==> config.mk <==
export PLATFORM = asap7
export DESIGN_NAME = aes_uart_tx_sched
export DESIGN_NICKNAME = d
export VERILOG_FILES = /design/src/rtl/aes_uart_tx_sched.sv
export SDC_FILE = /design/constraint.sdc
export NUM_CORES = 1
export LEC_CHECK = 0
export BUFFER_PORTS_ARGS = -buffer_cell BUFx2_ASAP7_75t_R
export CELL_PAD_IN_SITES_DETAIL_PLACEMENT = 1
export CELL_PAD_IN_SITES_GLOBAL_PLACEMENT = 1
export CORE_UTILIZATION = 35
export CORNER = WC
export DETAILED_ROUTE_END_ITERATION = 8
export GPL_ROUTABILITY_DRIVEN = 0
export PLACE_DENSITY = 0.88
export RECOVER_POWER = 100
export SYNTH_ARGS = -nofsm -noshare
export SYNTH_HDL_FRONTEND = slang
export SYNTH_SLANG_ARGS = --single-unit
==> constraint.sdc <==
# times in ps, capacitances in fF
create_clock -name clk_i -period 340 [get_ports clk_i]
set_input_delay 0 -clock clk_i [delete_from_list [all_inputs] [get_ports clk_i]]
set_output_delay 0 -clock clk_i [all_outputs]
set_load 1 [all_outputs]
==> src/rtl/aes_uart_tx_sched.sv <==
// Arbitrates the AES-UART TX FIFO write port between plaintext (s0) and cipher (s1) streams.
// Optional per-source beat counters are enabled by defining AES_UART_TX_SCHED_STATS_EN.
module aes_uart_tx_sched #(
  parameter int unsigned BLOCK_BYTES = 16,
  parameter int unsigned MAX_BURST   = 4
) (
  input  logic        clk_i,
  input  logic        rst_n_i,
  input  logic        en_i,
  input  logic        prio_cipher_i,
  input  logic [7:0]  s0_tdata_i,
  input  logic        s0_tvalid_i,
  input  logic        s0_tlast_i,
  output logic        s0_tready_o,
  input  logic [7:0]  s1_tdata_i,
  input  logic        s1_tvalid_i,
  output logic        s1_tready_o,
  output logic [7:0]  m_tdata_o,
  output logic        m_tvalid_o,
  output logic        m_tlast_o,
  input  logic        m_tready_i,
`ifdef AES_UART_TX_SCHED_STATS_EN
  output logic [31:0] beats0_o,
  output logic [31:0] beats1_o,
`endif
  output logic [1:0]  grant_o,
  output logic        busy_o
);

  typedef enum logic [1:0] {IDLE, GNT0, GNT1} state_t;

  localparam logic [7:0] BLK_LAST   = 8'(BLOCK_BYTES - 1);
  localparam logic [7:0] BURST_LAST = 8'(MAX_BURST - 1);

  state_t     state_q, state_d;
  logic [7:0] cnt_q, cnt_d;
  logic       last_q, last_d;  // 0: s0 owned last grant, 1: s1
  logic       beat;

  always_ff @(posedge clk_i or negedge rst_n_i) begin
    if (!rst_n_i) begin
      state_q <= IDLE;
      cnt_q   <= 8'd0;
      last_q  <= 1'b1;
    end else begin
      state_q <= state_d;
      cnt_q   <= cnt_d;
      last_q  <= last_d;
    end
  end

  always_comb begin
    state_d     = state_q;
    cnt_d       = cnt_q;
    last_d      = last_q;
    m_tdata_o   = 8'd0;
    m_tvalid_o  = 1'b0;
    m_tlast_o   = 1'b0;
    s0_tready_o = 1'b0;
    s1_tready_o = 1'b0;
    beat        = 1'b0;
    case (state_q)
      IDLE: begin
        // m_tready never reaches this decision; only request lines and priority do
        if (en_i) begin
          if (s1_tvalid_i && (prio_cipher_i || !s0_tvalid_i || !last_q)) begin
            state_d = GNT1;
            cnt_d   = 8'd0;
            last_d  = 1'b1;
          end else if (s0_tvalid_i) begin
            state_d = GNT0;
            cnt_d   = 8'd0;
            last_d  = 1'b0;
          end
        end
      end
      GNT0: begin
        m_tdata_o   = s0_tdata_i;
        m_tvalid_o  = s0_tvalid_i;
        m_tlast_o   = (cnt_q == BURST_LAST) || s0_tlast_i;
        s0_tready_o = m_tready_i;
        beat        = s0_tvalid_i && m_tready_i;
        if (beat) begin
          if (m_tlast_o) state_d = IDLE;
          else           cnt_d   = cnt_q + 8'd1;
        end
      end
      GNT1: begin
        m_tdata_o   = s1_tdata_i;
        m_tvalid_o  = s1_tvalid_i;
        m_tlast_o   = (cnt_q == BLK_LAST);
        s1_tready_o = m_tready_i;
        beat        = s1_tvalid_i && m_tready_i;
        if (beat) begin
          if (m_tlast_o) state_d = IDLE;
          else           cnt_d   = cnt_q + 8'd1;
        end
      end
      default: state_d = IDLE;
    endcase
  end

  assign grant_o = {state_q == GNT1, state_q == GNT0};
  assign busy_o  = (state_q != IDLE);

`ifdef AES_UART_TX_SCHED_STATS_EN
  logic [31:0] beats0_q, beats1_q;

  always_ff @(posedge clk_i or negedge rst_n_i) begin
    if (!rst_n_i) begin
      beats0_q <= 32'd0;
      beats1_q <= 32'd0;
    end else begin
      if (beat && state_q == GNT0) beats0_q <= beats0_q + 32'd1;
      if (beat && state_q == GNT1) beats1_q <= beats1_q + 32'd1;
    end
  end

  assign beats0_o = beats0_q;
  assign beats1_o = beats1_q;
`endif

endmodule

==> asap7_excerpts/config.mk <==
# From asap7/config.mk (excerpt)
# A value set with ?= is a default, which the design's own settings replace.
export DONT_USE_CELLS          = *x1p*_ASAP7* *xp*_ASAP7*
export DONT_USE_CELLS          += SDF* ICG*
export IO_PLACER_H             ?= M4
export IO_PLACER_V             ?= M5
export MIN_ROUTING_LAYER       ?= M2
export MIN_CLK_ROUTING_LAYER   ?= M4
export MAX_ROUTING_LAYER       ?= M7
==> asap7_excerpts/tech.lef <==
# From asap7/lef/asap7_tech_1x_201209.lef (excerpt)
LAYER M1
  TYPE ROUTING ;
  DIRECTION VERTICAL ;
  PITCH 0.036 ;
  WIDTH 0.018 ;
END M1
LAYER M2
  TYPE ROUTING ;
  DIRECTION HORIZONTAL ;
  WIDTH 0.018 ;
  PITCH 0.045 0.036 ;
END M2
LAYER M3
  TYPE ROUTING ;
  DIRECTION VERTICAL ;
  PITCH 0.036 ;
  WIDTH 0.018 ;
END M3
LAYER M4
  TYPE ROUTING ;
  DIRECTION HORIZONTAL ;
  PITCH 0.048 ;
  WIDTH 0.024 ;
END M4
LAYER M5
  TYPE ROUTING ;
  DIRECTION VERTICAL ;
  PITCH 0.048 ;
  WIDTH 0.024 ;
END M5
LAYER M6
  TYPE ROUTING ;
  DIRECTION HORIZONTAL ;
  PITCH 0.064 ;
  WIDTH 0.032 ;
END M6
LAYER M7
  TYPE ROUTING ;
  DIRECTION VERTICAL ;
  PITCH 0.064 ;
  WIDTH 0.032 ;
  TYPE ROUTING ;
  DIRECTION VERTICAL ;
END M7
# From asap7/lef/asap7sc7p5t_28_R_1x_220121a.lef (excerpt)
SITE asap7sc7p5t
  CLASS CORE ;
  SIZE 0.054 BY 0.270 ;
END asap7sc7p5t
==> asap7_excerpts/setRC.tcl <==
# From asap7/setRC.tcl (excerpt)
# Resistance in kohm and capacitance in fF, per um of wire. Final timing uses extracted values instead.
set_layer_rc -layer M2 -resistance 4.62311E-02 -capacitance 1.84542E-01
set_layer_rc -layer M3 -resistance 3.63251E-02 -capacitance 1.53955E-01
set_layer_rc -layer M4 -resistance 2.03083E-02 -capacitance 1.89434E-01
set_layer_rc -layer M5 -resistance 1.93005E-02 -capacitance 1.71593E-01
set_layer_rc -layer M6 -resistance 1.18619E-02 -capacitance 1.76146E-01
set_layer_rc -layer M7 -resistance 1.25311E-02 -capacitance 1.47030E-01
set_wire_rc -signal -resistance 3.23151E-02 -capacitance 1.73323E-01
set_wire_rc -clock -resistance 5.13971E-02 -capacitance 1.44549E-01
==> asap7_excerpts/cells.lib <==
/* Excerpt of the cell library that the flow read, with its values unchanged. Cells: for some kinds
   of gate, the type with the most total area after synthesis (run 1). Some cells of the worst setup
   path after layout (run 1) are included. Some of that path's arcs have their delay table, in full.
   Further tables are examples, with their first few index points only. Units and nominal
   conditions, the same in each file, are given once. Everything else is left out. */
/* asap7/lib/NLDM/asap7sc7p5t_AO_RVT_SS_nldm_211120.lib.gz */
library (asap7sc7p5t_AO_RVT_SS_nldm_211120) {
  delay_model : table_lookup;
  capacitive_load_unit (1,ff);
  leakage_power_unit : "1pW";
  time_unit : "1ps";
  voltage_unit : "1V";
  nom_temperature : 100;
  nom_voltage : 0.63;
  operating_conditions (PVT_0P63V_100C) {
    process : 1;
    temperature : 100;
    voltage : 0.63;
  }
  cell (AO22x1_ASAP7_75t_R) {
    area : 0.13122;
    leakage_power () {
      value : 1510.12;
    }
    pin (Y) {
      direction : output;
      function : "(A1 * A2) + (B1 * B2)";
    }
    pin (A1) {
      direction : input;
      capacitance : 0.347415;
    }
    pin (A2) {
      direction : input;
      capacitance : 0.380679;
    }
    pin (B1) {
      direction : input;
      capacitance : 0.36981;
    }
    pin (B2) {
      direction : input;
      capacitance : 0.395381;
    }
  }
}
/* asap7/lib/NLDM/asap7sc7p5t_INVBUF_RVT_SS_nldm_220122.lib.gz */
library (asap7sc7p5t_INVBUF_RVT_SS_nldm_211120) {
  lu_table_template (delay_template_7x7_x1) {
    variable_1 : input_net_transition;
    variable_2 : total_output_net_capacitance;
  }
  cell (BUFx6f_ASAP7_75t_R) {
    area : 0.1458;
    pin (Y) {
      direction : output;
      function : "A";
      timing () {
        related_pin : "A";
        timing_sense : positive_unate;
        timing_type : combinational;
        cell_rise (delay_template_7x7_x1) {
          index_1 ("5, 10, 20, 40, 80, 160, 320");
          index_2 ("2.88, 5.76, 11.52, 23.04, 46.08, 92.16, 184.32");
          values ( \
            "20.5335, 24.3213, 31.0418, 43.7513, 68.6791, 118.332, 217.476", \
            "22.4354, 26.2877, 32.9521, 45.683, 70.6435, 120.283, 219.439", \
            "26.0903, 29.8465, 36.5101, 49.2132, 74.2049, 123.891, 223.056", \
            "32.6793, 36.4116, 43.1712, 55.8653, 80.8319, 130.511, 229.672", \
            "41.9632, 45.89, 52.7456, 65.4894, 90.5078, 140.126, 239.295", \
            "55.0518, 59.2984, 66.3618, 79.146, 104.113, 153.693, 252.871", \
            "72.2747, 77.3622, 84.9622, 97.9026, 122.668, 172.183, 271.924" \
          );
        }
      }
    }
    pin (A) {
      direction : input;
      capacitance : 1.11924;
    }
  }
  cell (INVx3_ASAP7_75t_R) {
    area : 0.0729;
    pin (Y) {
      direction : output;
      function : "!A";
      timing () {
        related_pin : "A";
        timing_sense : negative_unate;
        timing_type : combinational;
        cell_rise (delay_template_7x7_x1) {
          index_1 ("5, 10, 20, 40, 80, 160, 320");
          index_2 ("1.44, 2.88, 5.76, 11.52, 23.04, 46.08, 92.16");
          values ( \
            "7.89883, 11.0951, 17.2875, 29.6614, 54.2702, 103.538, 201.881", \
            "9.6285, 12.7958, 19.0848, 31.4124, 56.0521, 105.197, 203.59", \
            "12.6526, 16.4988, 22.6516, 35.0887, 59.7013, 108.839, 207.188", \
            "16.6741, 22.0196, 30.0672, 42.6919, 67.225, 116.441, 214.339", \
            "21.7425, 29.1648, 40.5314, 56.9898, 82.3563, 130.745, 229.26", \
            "28.1855, 38.4913, 54.226, 77.2966, 110.864, 160.448, 259.1", \
            "36.462, 50.1739, 71.7124, 103.946, 150.707, 218.588, 320.473" \
          );
        }
      }
    }
    pin (A) {
      direction : input;
      capacitance : 1.64217;
    }
  }
}
/* asap7/lib/NLDM/asap7sc7p5t_OA_RVT_SS_nldm_211120.lib.gz */
library (asap7sc7p5t_OA_RVT_SS_nldm_211120) {
  cell (OAI22x1_ASAP7_75t_R) {
    area : 0.1458;
    leakage_power () {
      value : 2409.13;
    }
    pin (Y) {
      direction : output;
      function : "(!A1 * !A2) + (!B1 * !B2)";
    }
    pin (A1) {
      direction : input;
      capacitance : 0.986373;
    }
    pin (A2) {
      direction : input;
      capacitance : 1.12479;
    }
    pin (B1) {
      direction : input;
      capacitance : 0.900174;
    }
    pin (B2) {
      direction : input;
      capacitance : 1.03847;
    }
  }
}
/* asap7/lib/NLDM/asap7sc7p5t_SEQ_RVT_SS_nldm_220123.lib */
library (asap7sc7p5t_SEQ_RVT_SS_nldm_220123) {
  power_lut_template (passive_power_template_7x1) {
    variable_1 : input_transition_time;
  }
  cell (DFFASRHQNx1_ASAP7_75t_R) {
    area : 0.37908;
    leakage_power () {
      value : 4004.39;
    }
    pin (QN) {
      direction : output;
      function : "IQN";
    }
    pin (CLK) {
      direction : input;
      capacitance : 0.433982;
      internal_power () {
        when : "(!D * !RESETN * !SETN * !QN)";
        rise_power (passive_power_template_7x1) {
          index_1 ("5, 10");
          values ( \
            "0.212268, 0.210696" \
          );
        }
      }
    }
    pin (D) {
      direction : input;
      capacitance : 0.527811;
    }
    pin (RESETN) {
      direction : input;
      capacitance : 0.704025;
    }
    pin (SETN) {
      direction : input;
      capacitance : 1.02641;
    }
    ff (IQN,IQNN) {
      clear : "!SETN";
      clocked_on : "CLK";
      next_state : "!D";
      preset : "!RESETN";
    }
  }
}
/* asap7/lib/NLDM/asap7sc7p5t_SIMPLE_RVT_SS_nldm_211120.lib.gz */
library (asap7sc7p5t_SIMPLE_RVT_SS_nldm_211120) {
  lu_table_template (delay_template_7x7_x1) {
    variable_1 : input_net_transition;
    variable_2 : total_output_net_capacitance;
  }
  cell (AND3x2_ASAP7_75t_R) {
    area : 0.10206;
    pin (Y) {
      direction : output;
      function : "(A * B * C)";
      timing () {
        related_pin : "A";
        timing_sense : positive_unate;
        timing_type : combinational;
        cell_rise (delay_template_7x7_x1) {
          index_1 ("5, 10, 20, 40, 80, 160, 320");
          index_2 ("1.44, 2.88, 5.76, 11.52, 23.04, 46.08, 92.16");
          values ( \
            "39.347, 45.9631, 57.0417, 76.6989, 114.137, 188.136, 335.773", \
            "40.6604, 47.2846, 58.4741, 78.1009, 115.529, 189.483, 337.114", \
            "43.343, 49.9639, 61.0295, 80.6889, 118.134, 192.142, 339.798", \
            "49.6849, 56.2925, 67.3672, 86.9997, 124.438, 198.465, 346.096", \
            "60.5579, 67.3084, 78.4107, 98.093, 135.591, 209.623, 357.276", \
            "76.2499, 83.1626, 94.417, 114.356, 152.178, 226.281, 373.93", \
            "98.7731, 106.328, 118.074, 138.161, 175.937, 250.391, 398.169" \
          );
        }
      }
    }
    pin (A) {
      direction : input;
      capacitance : 0.548068;
    }
    pin (B) {
      direction : input;
      capacitance : 0.509482;
    }
    pin (C) {
      direction : input;
      capacitance : 0.542222;
    }
  }
  cell (AND4x1_ASAP7_75t_R) {
    area : 0.10206;
    leakage_power () {
      value : 1383.4;
    }
    pin (Y) {
      direction : output;
      function : "(A * B * C * D)";
    }
    pin (A) {
      direction : input;
      capacitance : 0.553061;
    }
    pin (B) {
      direction : input;
      capacitance : 0.510941;
    }
    pin (C) {
      direction : input;
      capacitance : 0.507309;
    }
    pin (D) {
      direction : input;
      capacitance : 0.526481;
    }
  }
  cell (NAND2x1_ASAP7_75t_R) {
    area : 0.08748;
    leakage_power () {
      value : 1019.9;
    }
    pin (Y) {
      direction : output;
      function : "(!A) + (!B)";
    }
    pin (A) {
      direction : input;
      capacitance : 0.924899;
    }
    pin (B) {
      direction : input;
      capacitance : 0.924444;
    }
  }
}
==> After elaboration in Yosys (flattened, before gate mapping) <==
Cells that the tools add are included.
Widths: inputs -> output; s select.
{ "word_totals": {"in_bits": 24, "regBits": 11, "out_inout_bits": 15} }
{ "classes": {"reduce_logical": 15, "n_mux": 23, "addsub": 1, "eq_ne": 12} }
{ "op_table": {"columns": ["cell", "n"], "rows": [
  ["$mux 8", 7],
  ["$pmux 8 s3", 1],
  ["$pmux 8 s2", 1],
  ["$mux 2", 7],
  ["$add 8x1->8 const B", 1],
  ["$eq 8x2->1 const B", 1],
  ["$eq 8x4->1 const B", 1],
  ["$ne 2x1->1 const B", 4],
  ["$reduce_and 7->1", 1],
  ["$ne 2x2->1 const B", 3],
  ["$pmux 2 s3", 1],
  ["$reduce_and 6->1", 1],
  ["$mux 1", 4],
  ["$pmux 1 s2", 2],
  ["$reduce_bool 2->1", 2],
  ["$logic_and 1x1->1", 3],
  ["$logic_or 1x1->1", 3],
  ["$ne 3x3->1 const B", 1],
  ["$reduce_and 3->1", 1],
  ["$reduce_bool 3->1", 1],
  ["$eq 2x1->1 const B", 1],
  ["$eq 2x2->1 const B", 1],
  ["$logic_not 1->1", 2],
  ["$logic_not 2->1", 1]
]} }

==> Logic depth before layout (Yosys ltp) <==
Gate-level depths: netlist (run 1).
{ "depth": {"depth_word": 7, "ltp_mapped": 6, "depth_no_buf": 5} }

==> Worst setup path after synthesis (run 1) <==
Ideal clock, no wire load.
{ "synth_path": {"path_kind": "register to register", "start": "reg cnt_q[3]", "end": "reg cnt_q[4]", "required_time_ps": 298.3, "setup_slack_ps": -44.6, "path_stages_with_launch": 6, "setup_time_ps": 41.7, "arrival_time_ps": 342.9, "path_cell_list": "DFFASRHQNx1 -> AND2x2 -> AO31x2 -> AOI22x1 -> NAND3x2 -> OAI22x1"} }
{ "synth_between": {"elab_chain_cells": 4} }
{ "synth_rtl": {"columns": ["item", "line_no", "source"], "rows": [
  ["start: declaration", "36", "logic [7:0] cnt_q, cnt_d;"],
  ["start signal: assignment", "47", "cnt_q <= cnt_d;"],
  ["$add 8x1->8 or $eq 8x2->1 (tied branches)", "85, 96, 80", null],
  ["$mux 8 (tied with other cells)", "95", "if (m_tlast_o) state_d = IDLE;"],
  ["$mux 8 (tied with other cells)", "94", "if (beat) begin"],
  ["$pmux 8 s3 or $reduce_and 7->1 (tied branches)", null, null]
]} }
Parallel ways exist; a longest one is shown, timed or not. The select of a mux whose other input is x is not followed.
A chain may end at the register's enable or synchronous reset.

==> Final worst setup path (run 1) <==
{ "layout_path": {"start": "reg cnt_q[2]", "end": "out m_tlast_o"} }
{ "layout_between": {"elab_chain_cells": 3} }
{ "layout_rtl": {"columns": ["item", "line_no", "source"], "rows": [
  ["$eq 8x2->1", "80", "m_tlast_o = (cnt_q == BURST_LAST) || s0_tlast_i;"],
  ["$logic_or 1x1->1", "80", null],
  ["$pmux 1 s2 *", "62", "case (state_q)"],
  ["end: declaration", "20", "output logic m_tlast_o,"]
]} }
Every way passes the cells marked *; elsewhere a longest branch is shown, timed or not.

==> Use of the excerpt's cells after synthesis (run 1) <==
{ "synth_cells_by_type": {"columns": ["cell_type", "n", "total_area_um2"], "rows": [
  ["DFFASRHQNx1", 11, 4.170],
  ["AO22x1", 9, 1.181],
  ["OAI22x1", 7, 1.021],
  ["NAND2x1", 10, 0.875],
  ["AND4x1", 7, 0.714],
  ["BUFx6f", 2, 0.292],
  ["AND3x2", 1, 0.102],
  ["types not in the excerpt (23)", 56, 5.424],
  ["total", 103, 13.778]
]} }

==> Worst setup path after layout (run 1), arc by arc <==
Extracted parasitics: loads include the wires, and delays are computed at the effective capacitance, not at the whole load.
{ "layout_path_start": {"path_kind": "register to output", "launch_clk_at_ps": 60.2} }
{ "layout_path_arcs": {"columns": ["cell_type", "pins", "edges", "input_wire_delay_ps", "in_slew_ps", "load_cap_fF", "arc_delay_ps", "t_out_ps"], "rows": [
  ["DFFASRHQNx1", "CLK -> QN", "rise -> fall", 0.0, 33.6, 2.60, 111.3, 171.5],
  ["BUFx3", "A -> Y", "fall -> fall", 0.2, 57.7, 1.34, 41.4, 213.1],
  ["NOR3x1", "B -> Y", "fall -> rise", 0.1, 13.8, 1.37, 23.4, 236.6],
  ["AND3x2", "A -> Y", "rise -> rise", 0.1, 30.9, 1.95, 49.1, 285.8],
  ["AOI22x1", "A2 -> Y", "rise -> fall", 0.2, 26.4, 2.46, 26.2, 312.2],
  ["BUFx6f", "A -> Y", "fall -> fall", 0.3, 36.8, 7.37, 39.3, 351.7],
  ["INVx3", "A -> Y", "fall -> rise", 0.5, 20.7, 1.18, 12.1, 364.3],
  ["BUFx6f", "A -> Y", "rise -> rise", 0.1, 12.4, 1.14, 21.0, 385.4]
]} }
{ "layout_capture": {"arrival_time_ps": 385.5, "required_time_ps": 340.0, "setup_slack_ps": -45.5} }

==> results of run 1 <==
## flip-flops by register name (all words and copies together) (netlist names)
name	count
last_q	1
state_q	2
cnt_q	8
## logic make-up (layout without fill, tap and decap cells)
logic type                 after synthesis  count (layout)  synth area share
AOI/OAI and AO/OA                       29              29             0.274
xor gates and xnor gates                 1               1            0.0116
adders and majority gates                2               2            0.0190
buffers and inverters                   17             105            0.0878
DFF                                     11              11             0.303
other                                    1              11           0.00317
and+or+nand+nor                         42              42             0.302
## through the flow
step	worst slack, ps	total power (W)	cells
2_1_floorplan	-37.7	0.000185	113
3_3_place_gp	-24.5	0.000228	214
6_report	-45.5	0.000324	245
3_5_place_dp	-39.6	0.000233	214
5_1_grt	-56.5	0.000335	245
4_1_cts	-36.6	0.000315	244
## metal layers
metal / wire length, um / vias up / track usage / share of wire
M7: 0 / - / 0 / 0
M2: 175 / 799 / 0.192 / 0.34
M4: 49 / 19 / 0.0258 / 0.094
M1: - / 554 / - / -
M6: 0 / 0 / 0 / 0
M5: 16 / 0 / 0.0284 / 0.031
M3: 279 / 95 / 0.225 / 0.54
## power by group through the flow
stage,combinational [W],sequential (W),clock [W]
6_report,0.000258,0.0000451,0.0000200
4_1_cts,0.000250,0.0000443,0.0000200
5_1_grt,0.000268,0.0000458,0.0000211
2_1_floorplan,0.000141,0.0000444,0
3_3_place_gp,0.000181,0.0000470,0
3_5_place_dp,0.000185,0.0000476,0
## layout by cell type (no fill, tap or decap), drive strengths merged, types with 4 or more instances in the layout
master / n
AND2: 5
INV: 9
AND4: 7
NOR2: 4
TIEHI: 11
AO22: 9
NAND2: 10
OAI22: 7
BUF: 96
AND3: 7
DFFASRHQN: 11
AO21: 4
## worst max-delay path by stage
stage / start / endpoint
after CTS: cnt_q[0] / m_tlast_o
after global routing: cnt_q[2] / m_tlast_o
after global placement: cnt_q[1] / cnt_q[7]
final: cnt_q[2] / m_tlast_o
after detailed placement: cnt_q[1] / cnt_q[7]
after floorplan: cnt_q[3] / cnt_q[4]
## worst min-delay path: cells and delay by family
kind | cells | cell delay [ps]
buf+inv | 4 | 114
## repair_timing
item / in CTS / in global routing
cloned: 3 / 0
setup endpoints to repair: 22 / 22
pin swaps: 24 / 13
setup buffers: 19 / 3
resized for setup: 45 / 7
hold buffers: 4 / 0
hold endpoints to repair: 12 / 0
## layout make-up
type,count,area (um^2)
fill,319,13.6
multi-input combinational,74,8.72
timing repair buffer,92,7.89
sequential,11,4.17
tap,44,1.28
tie,11,0.481
inverter,9,0.452
clock buffer,4,0.292
==> run_results.csv, run 1 <==
group,metric,value,unit
run_status,outcome,"finished with violations",
run_status,violations,"negative setup slack",
setup_path,cpPeakStageDelay,111,ps
flow_run,maxCapViolCount,0,
power,p_int,0.000185,W
grt,grt_pass1_wl,809,um
power,clkPwrFrac,0.062,
sta,hold_viol,0,
yosys,synth_top_cell_area_share,0.303,
clocking,clkSinkCount,11,
setup_path,r2r_slack,-44,ps
sta,hold_ws,5.47,ps
setup_path,r2r-end,"cnt_q[6]",
setup_path,slowest_stage,"DFFASRHQNx1",
setup_path,cp-end-kind,"output pin",
finish,design_area,23.3,um^2
setup_path,cp_num_cells,7,
sta,tns,-577,ps
clocking,clk_pin_slew,35,ps
clocking,cts_buffers,3,
placed_design,hpwl,319,um
clocking,clk_latency,61,ps
yosys,yosys-top-cells-area,"DFFASRHQNx1 (30%), AO22x1 (8.6%), OAI22x1 (7.4%), NAND2x1 (6.3%), AND4x1 (5.2%)",
detailed_routing,dr_total_vias,1467,
yosys,yosysMostFrequentCell,"DFFASRHQNx1",
setup_path,r2r_cells,7,
finish,area_growth,69.0,%
yosys,yosys.area.top_type,"DFFASRHQNx1",
power,swShare,0.426,
floorplanning,die_h,8.27,um
sta,fin_crit,386,ps
detailed_routing,drt_iter0_markers,9,
yosys,syn_inst,103,
yosys,synth_common_cells,"DFFASRHQNx1 (11), NAND2x1 (10), AO22x1 (9), INVx1 (8)",
setup_path,cp.arrival,386,ps
floorplanning,dieArea,68.5,um^2
sta,fin_crit_sh,1.13,
power,p_leak,298,nW
min_path,hold_path_class,"in -> async",
clocking,clockRootBuffer,"BUFx2",
setup_path,r2r_start,"state_q[1]",
finish,post-route-util,0.631,
floorplanning,initial_core_util,0.374,
detailed_routing,drc,0,
power,ir_drop,0.00378,V
setup_path,worstPathRequired,340,ps
placed_design,io_buffer_count,38,
detailed_routing,avgViaCountPerCell,5.99,
detailed_routing,firstDrtPassIters,3,
sta,fmax,2.59,GHz
floorplanning,core_area,36.9,um^2
clocking,clk_path_buf_depth,2,
placed_design,dpl_cell_area,19.7,um^2
setup_path,crit_family,"buffers and inverters",
grt,grt_usage,0.0982,
setup_path,cpMostUsedCell,"BUFx6f",
power,switching_power,0.000138,W
power,seqPwrFrac,0.139,
yosys,yosysUniqueCellTypes,30,
floorplanning,pin_count,39,
grt,overflow,0,
yosys,async_flop_share,1.00,
clocking,cts_tree,"built",
sta,skew,4.21,ps
setup_path,worst-path-max-fanout,5,
finish,diodes,0,
sta,slew_headroom,0.690,
yosys,synth_ff_type,"DFFASRHQNx1",
power,p_comb_frac,0.799,
yosys,syn_avg_cell_area,0.134,um^2
grt,grt_pass1_vias,1525,
clocking,cts_max_level,1,
yosys,ys_seq_elements,11,
power,p_per_area,13900,nW/um^2
setup_path,worst-path-buf-inv,4,
sta,setup_slack,-45.5,ps
detailed_routing,wl_per_cell,2.13,um
grt,grt_max_degree,12,
sta,setup_viol,22,
floorplanning,fp.dieW,8.27,um
detailed_routing,wl,521,um
yosys,netlist_area,13.8,um^2
setup_path,cp-start-kind,"flop",
finish,drive_gt1_frac,0.622,
yosys,seq_area_frac_synth,0.303,
floorplanning,rows,22,
finish,nNetsFinal,226,
sta,worst_pin_slew,99.1,ps
yosys,synth_warnings,1,
sta,slew_viol_final,0,
detailed_routing,drtAntennaViolNets,0,
setup_path,crit_path_cell_trace,"BUFx3 > NOR3x1 > AND3x2 > AOI22x1 > BUFx6f > INVx3 > BUFx6f",
setup_path,critical_path_class,"reg -> out",
sta,rsz0062_at_grt,"true",
Power figures use the tool's default switching activity.
==> run 2, diff against run 1 <==
--- a/config.mk
+++ b/config.mk
@@ -5,6 +5,7 @@
 export SDC_FILE = /design/constraint.sdc
 export NUM_CORES = 1
 export LEC_CHECK = 0
+export ABC_AREA = 1
 export BUFFER_PORTS_ARGS = -buffer_cell BUFx2_ASAP7_75t_R
 export CELL_PAD_IN_SITES_DETAIL_PLACEMENT = 1
 export CELL_PAD_IN_SITES_GLOBAL_PLACEMENT = 1
@@ -12,7 +13,7 @@
 export CORNER = WC
 export DETAILED_ROUTE_END_ITERATION = 8
 export GPL_ROUTABILITY_DRIVEN = 0
-export PLACE_DENSITY = 0.88
+export PLACE_DENSITY = 0.87
 export RECOVER_POWER = 100
 export SYNTH_ARGS = -nofsm -noshare
 export SYNTH_HDL_FRONTEND = slang
==> run 2 against run 1 <==
Net effect:
- the run still ends with negative setup slack unresolved
- sequential power is 6.2% lower
- worst hold slack worse by 2.0 ps
- largest power group unchanged
- final cell count is 10% higher
==> run_results.csv, run 2 <==
group,metric,value,unit
grt,grt_usage,0.0932,
power,p_comb_frac,0.782,
sta,skew,4.90,ps
power,switching_power,0.000152,W
detailed_routing,dr_total_vias,1672,
setup_path,slowest_stage,"DFFASRHQNx1",
detailed_routing,firstDrtPassIters,3,
yosys,yosysUniqueCellTypes,23,
setup_path,cpMostUsedCell,"NAND2x2",
power,ir_drop,0.00302,V
power,p_int,0.000174,W
finish,reg_top3,"cnt_q: 8 flops, state_q: 2 flops, last_q: 1 flops",
detailed_routing,drt_iter0_markers,12,
clocking,cts_max_level,1,
yosys,ys_seq_elements,11,
finish,mostFrequentLayoutCells,"BUFx2 (63), OAI21x1 (22), INVx1 (16), BUFx3 (16)",
power,swShare,0.466,
power,seqPwrFrac,0.130,
setup_path,cp.arrival,418,ps
finish,design_area,24.9,um^2
clocking,cts_tree,"built",
setup_path,crit_path_cell_trace,"BUFx3 > AND2x4 > NAND2x2 > NAND3x2 > NOR2x2 > NAND2x2 > BUFx6f > OAI21x1",
sta,fmax,2.59,GHz
yosys,async_flop_share,1.00,
placed_design,dpl_cell_area,21.7,um^2
sta,slew_headroom,0.736,
setup_path,r2r_slack,-46,ps
clocking,cts_buffers,3,
finish,drive_gt1_frac,0.554,
setup_path,worstSetupStartpoint,"state_q[0]",
sta,rsz0062_at_grt,"true",
yosys,syn_inst,126,
detailed_routing,wl_per_cell,2.24,um
finish,diodes,0,
yosys,synth_common_cells,"OAI21x1 (22), INVx1 (21), DFFASRHQNx1 (11), NOR2x1 (11), AO22x1 (9)",
sta,setup_slack,-46.2,ps
detailed_routing,avgViaCountPerCell,6.19,
yosys,seq_area_frac_synth,0.272,
setup_path,cpPeakStageDelay,115,ps
power,p_leak,312,nW
finish,nNetsFinal,247,
sta,worst_pin_slew,84.5,ps
power,clkPwrFrac,0.088,
finish,n_fill_cell,335,
floorplanning,initial_core_util,0.360,
detailed_routing,wl,605,um
min_path,hold_path_class,"in -> async",
floorplanning,dieArea,74.4,um^2
sta,setup_viol,20,
power,p_per_area,13100,nW/um^2
yosys,yosys.area.top_type,"DFFASRHQNx1",
yosys,netlist_area,15.4,um^2
clocking,clockRootBuffer,"BUFx2",
detailed_routing,drc,0,
finish,final_common_cell,"BUFx2",
placed_design,hpwl,387,um
run_status,outcome,"finished with violations",
grt,grt_pass1_vias,1581,
placed_design,io_buffer_count,38,
clocking,clkSinkCount,11,
floorplanning,die_h,8.62,um
yosys,synth_ff_type,"DFFASRHQNx1",
sta,hold_viol,0,
finish,top_register,"cnt_q",
grt,grt_max_degree,12,
setup_path,cp-start-kind,"flop",
floorplanning,core_area,42.7,um^2
finish,multi_input_comb_area,10.2,um^2
finish,area_growth,62.1,%
setup_path,r2r_start,"state_q[0]",
yosys,synth_top_cell_area_share,0.272,
setup_path,worst-path-max-fanout,5,
finish,largest_register_ffs,8,
power,p_total,0.000325,W
clocking,clk_latency,62,ps
sta,fin_crit,386,ps
clocking,clk_path_buf_depth,2,
yosys,yosys-top-cells-area,"DFFASRHQNx1 (27%), OAI21x1 (17%), AO22x1 (7.7%), NOR2x1 (6.3%), INVx1 (6.0%)",
sta,fin_crit_sh,1.14,
flow_run,maxCapViolCount,0,
yosys,synth_warnings,1,
sta,slew_viol_final,0,
yosys,yosysMostFrequentCell,"OAI21x1",
floorplanning,fp.dieW,8.62,um
floorplanning,rows,24,
grt,grt_pass1_wl,871,um
setup_path,r2r-end,"cnt_q[3]",
finish,post-route-util,0.583,
sta,tns,-674,ps
setup_path,cp-end-kind,"flop",
run_status,violations,"negative setup slack",
floorplanning,pin_count,39,
setup_path,worstPathRequired,372,ps
detailed_routing,drtAntennaViolNets,0,
setup_path,r2r_cells,8,
yosys,syn_avg_cell_area,0.122,um^2
finish,final-seq-area,4.17,um^2
grt,overflow,0,
clocking,clk_pin_slew,40,ps
setup_path,critical_path_class,"reg -> reg",
[run 2: cell types whose count changed after synthesis, sizes merged, moves of 4 or more]
cell and change:
AND3 -4, AND4 -6, BUF -5, INV +15, NAND3 +4, NOR2 +11, OAI21 +19, OAI22 -7
[run 2: kinds of logic (layout without fill, tap and decap cells)]
family                    count (synthesis)  count (layout)  share of synthesized area
other                                     1              11                    0.00285
buffers and inverters                    27             113                     0.0893
AOI/OAI and AO/OA                        40              40                      0.303
and+or+nand+nor                          46              46                      0.323
DFF                                      11              11                      0.272
xor gates and xnor gates                  1               1                     0.0104
[run 2: worst max-delay path: cells and delay by family (launching register included)]
kind            cells  cell delay, ps
flops               1             115
simple gates        5             132
compound gates      1              24
buf+inv             2              82
[run 2: worst max path at each step]
stage,end,depth (start not counted)
global placement,cnt_q[7],8
global route,state_q[1],7
floorplan,cnt_q[7],8
detailed placement,cnt_q[7],8
finish,cnt_q[3],8
CTS,cnt_q[7],8
[run 2: final cells by class]
type / instances / share of cell area
multi-input combinational: 87 / 0.408
tie: 11 / 0.0193
inverter: 24 / 0.0469
clock buffer: 4 / 0.0170
timing repair buffer: 85 / 0.285
tap: 48 / 0.0562
sequential: 11 / 0.168
[run 2: stage by stage]
| step | hold WS (ps) | cells | setup WS (ps) |
|---|---|---|---|
| 6_report | 3.52 | 270 | -46.2 |
| 5_1_grt | 5.28 | 270 | -54.4 |
| 4_1_cts | 3.00 | 260 | -43.6 |
| 3_5_place_dp | 13.3 | 243 | -48.8 |
| 3_3_place_gp | 10.0 | 243 | -28.5 |
| 2_1_floorplan | -42.8 | 136 | -55.0 |
[run 2: timing repair]
item | 4_1_cts | 5_1_grt
pin swaps | 7 | 12
resized for setup | 14 | 28
setup buffers | 10 | 11
cloned | 0 | 0
hold endpoints to repair | 11 | 0
setup endpoints to repair | 20 | 22
hold buffers | 3 | 0
[run 2: power groups by stage]
stage | registers [W] | clock network [W] | logic [W]
after floorplan | 0.0000471 | 0 | 0.000123
after global placement | 0.0000418 | 0 | 0.000191
after detailed placement | 0.0000426 | 0 | 0.000197
after CTS | 0.0000418 | 0.0000284 | 0.000216
after global routing | 0.0000427 | 0.0000295 | 0.000262
final | 0.0000423 | 0.0000286 | 0.000254
[run 2: per-layer routing]
| metal | global-route usage | routed length [um] |
|---|---|---|
| M5 | 0.0245 | 34 |
| M7 | 0 | 0 |
| M3 | 0.224 | 335 |
| M2 | 0.172 | 185 |
| M4 | 0.0240 | 49 |
| M6 | 0 | 0 |
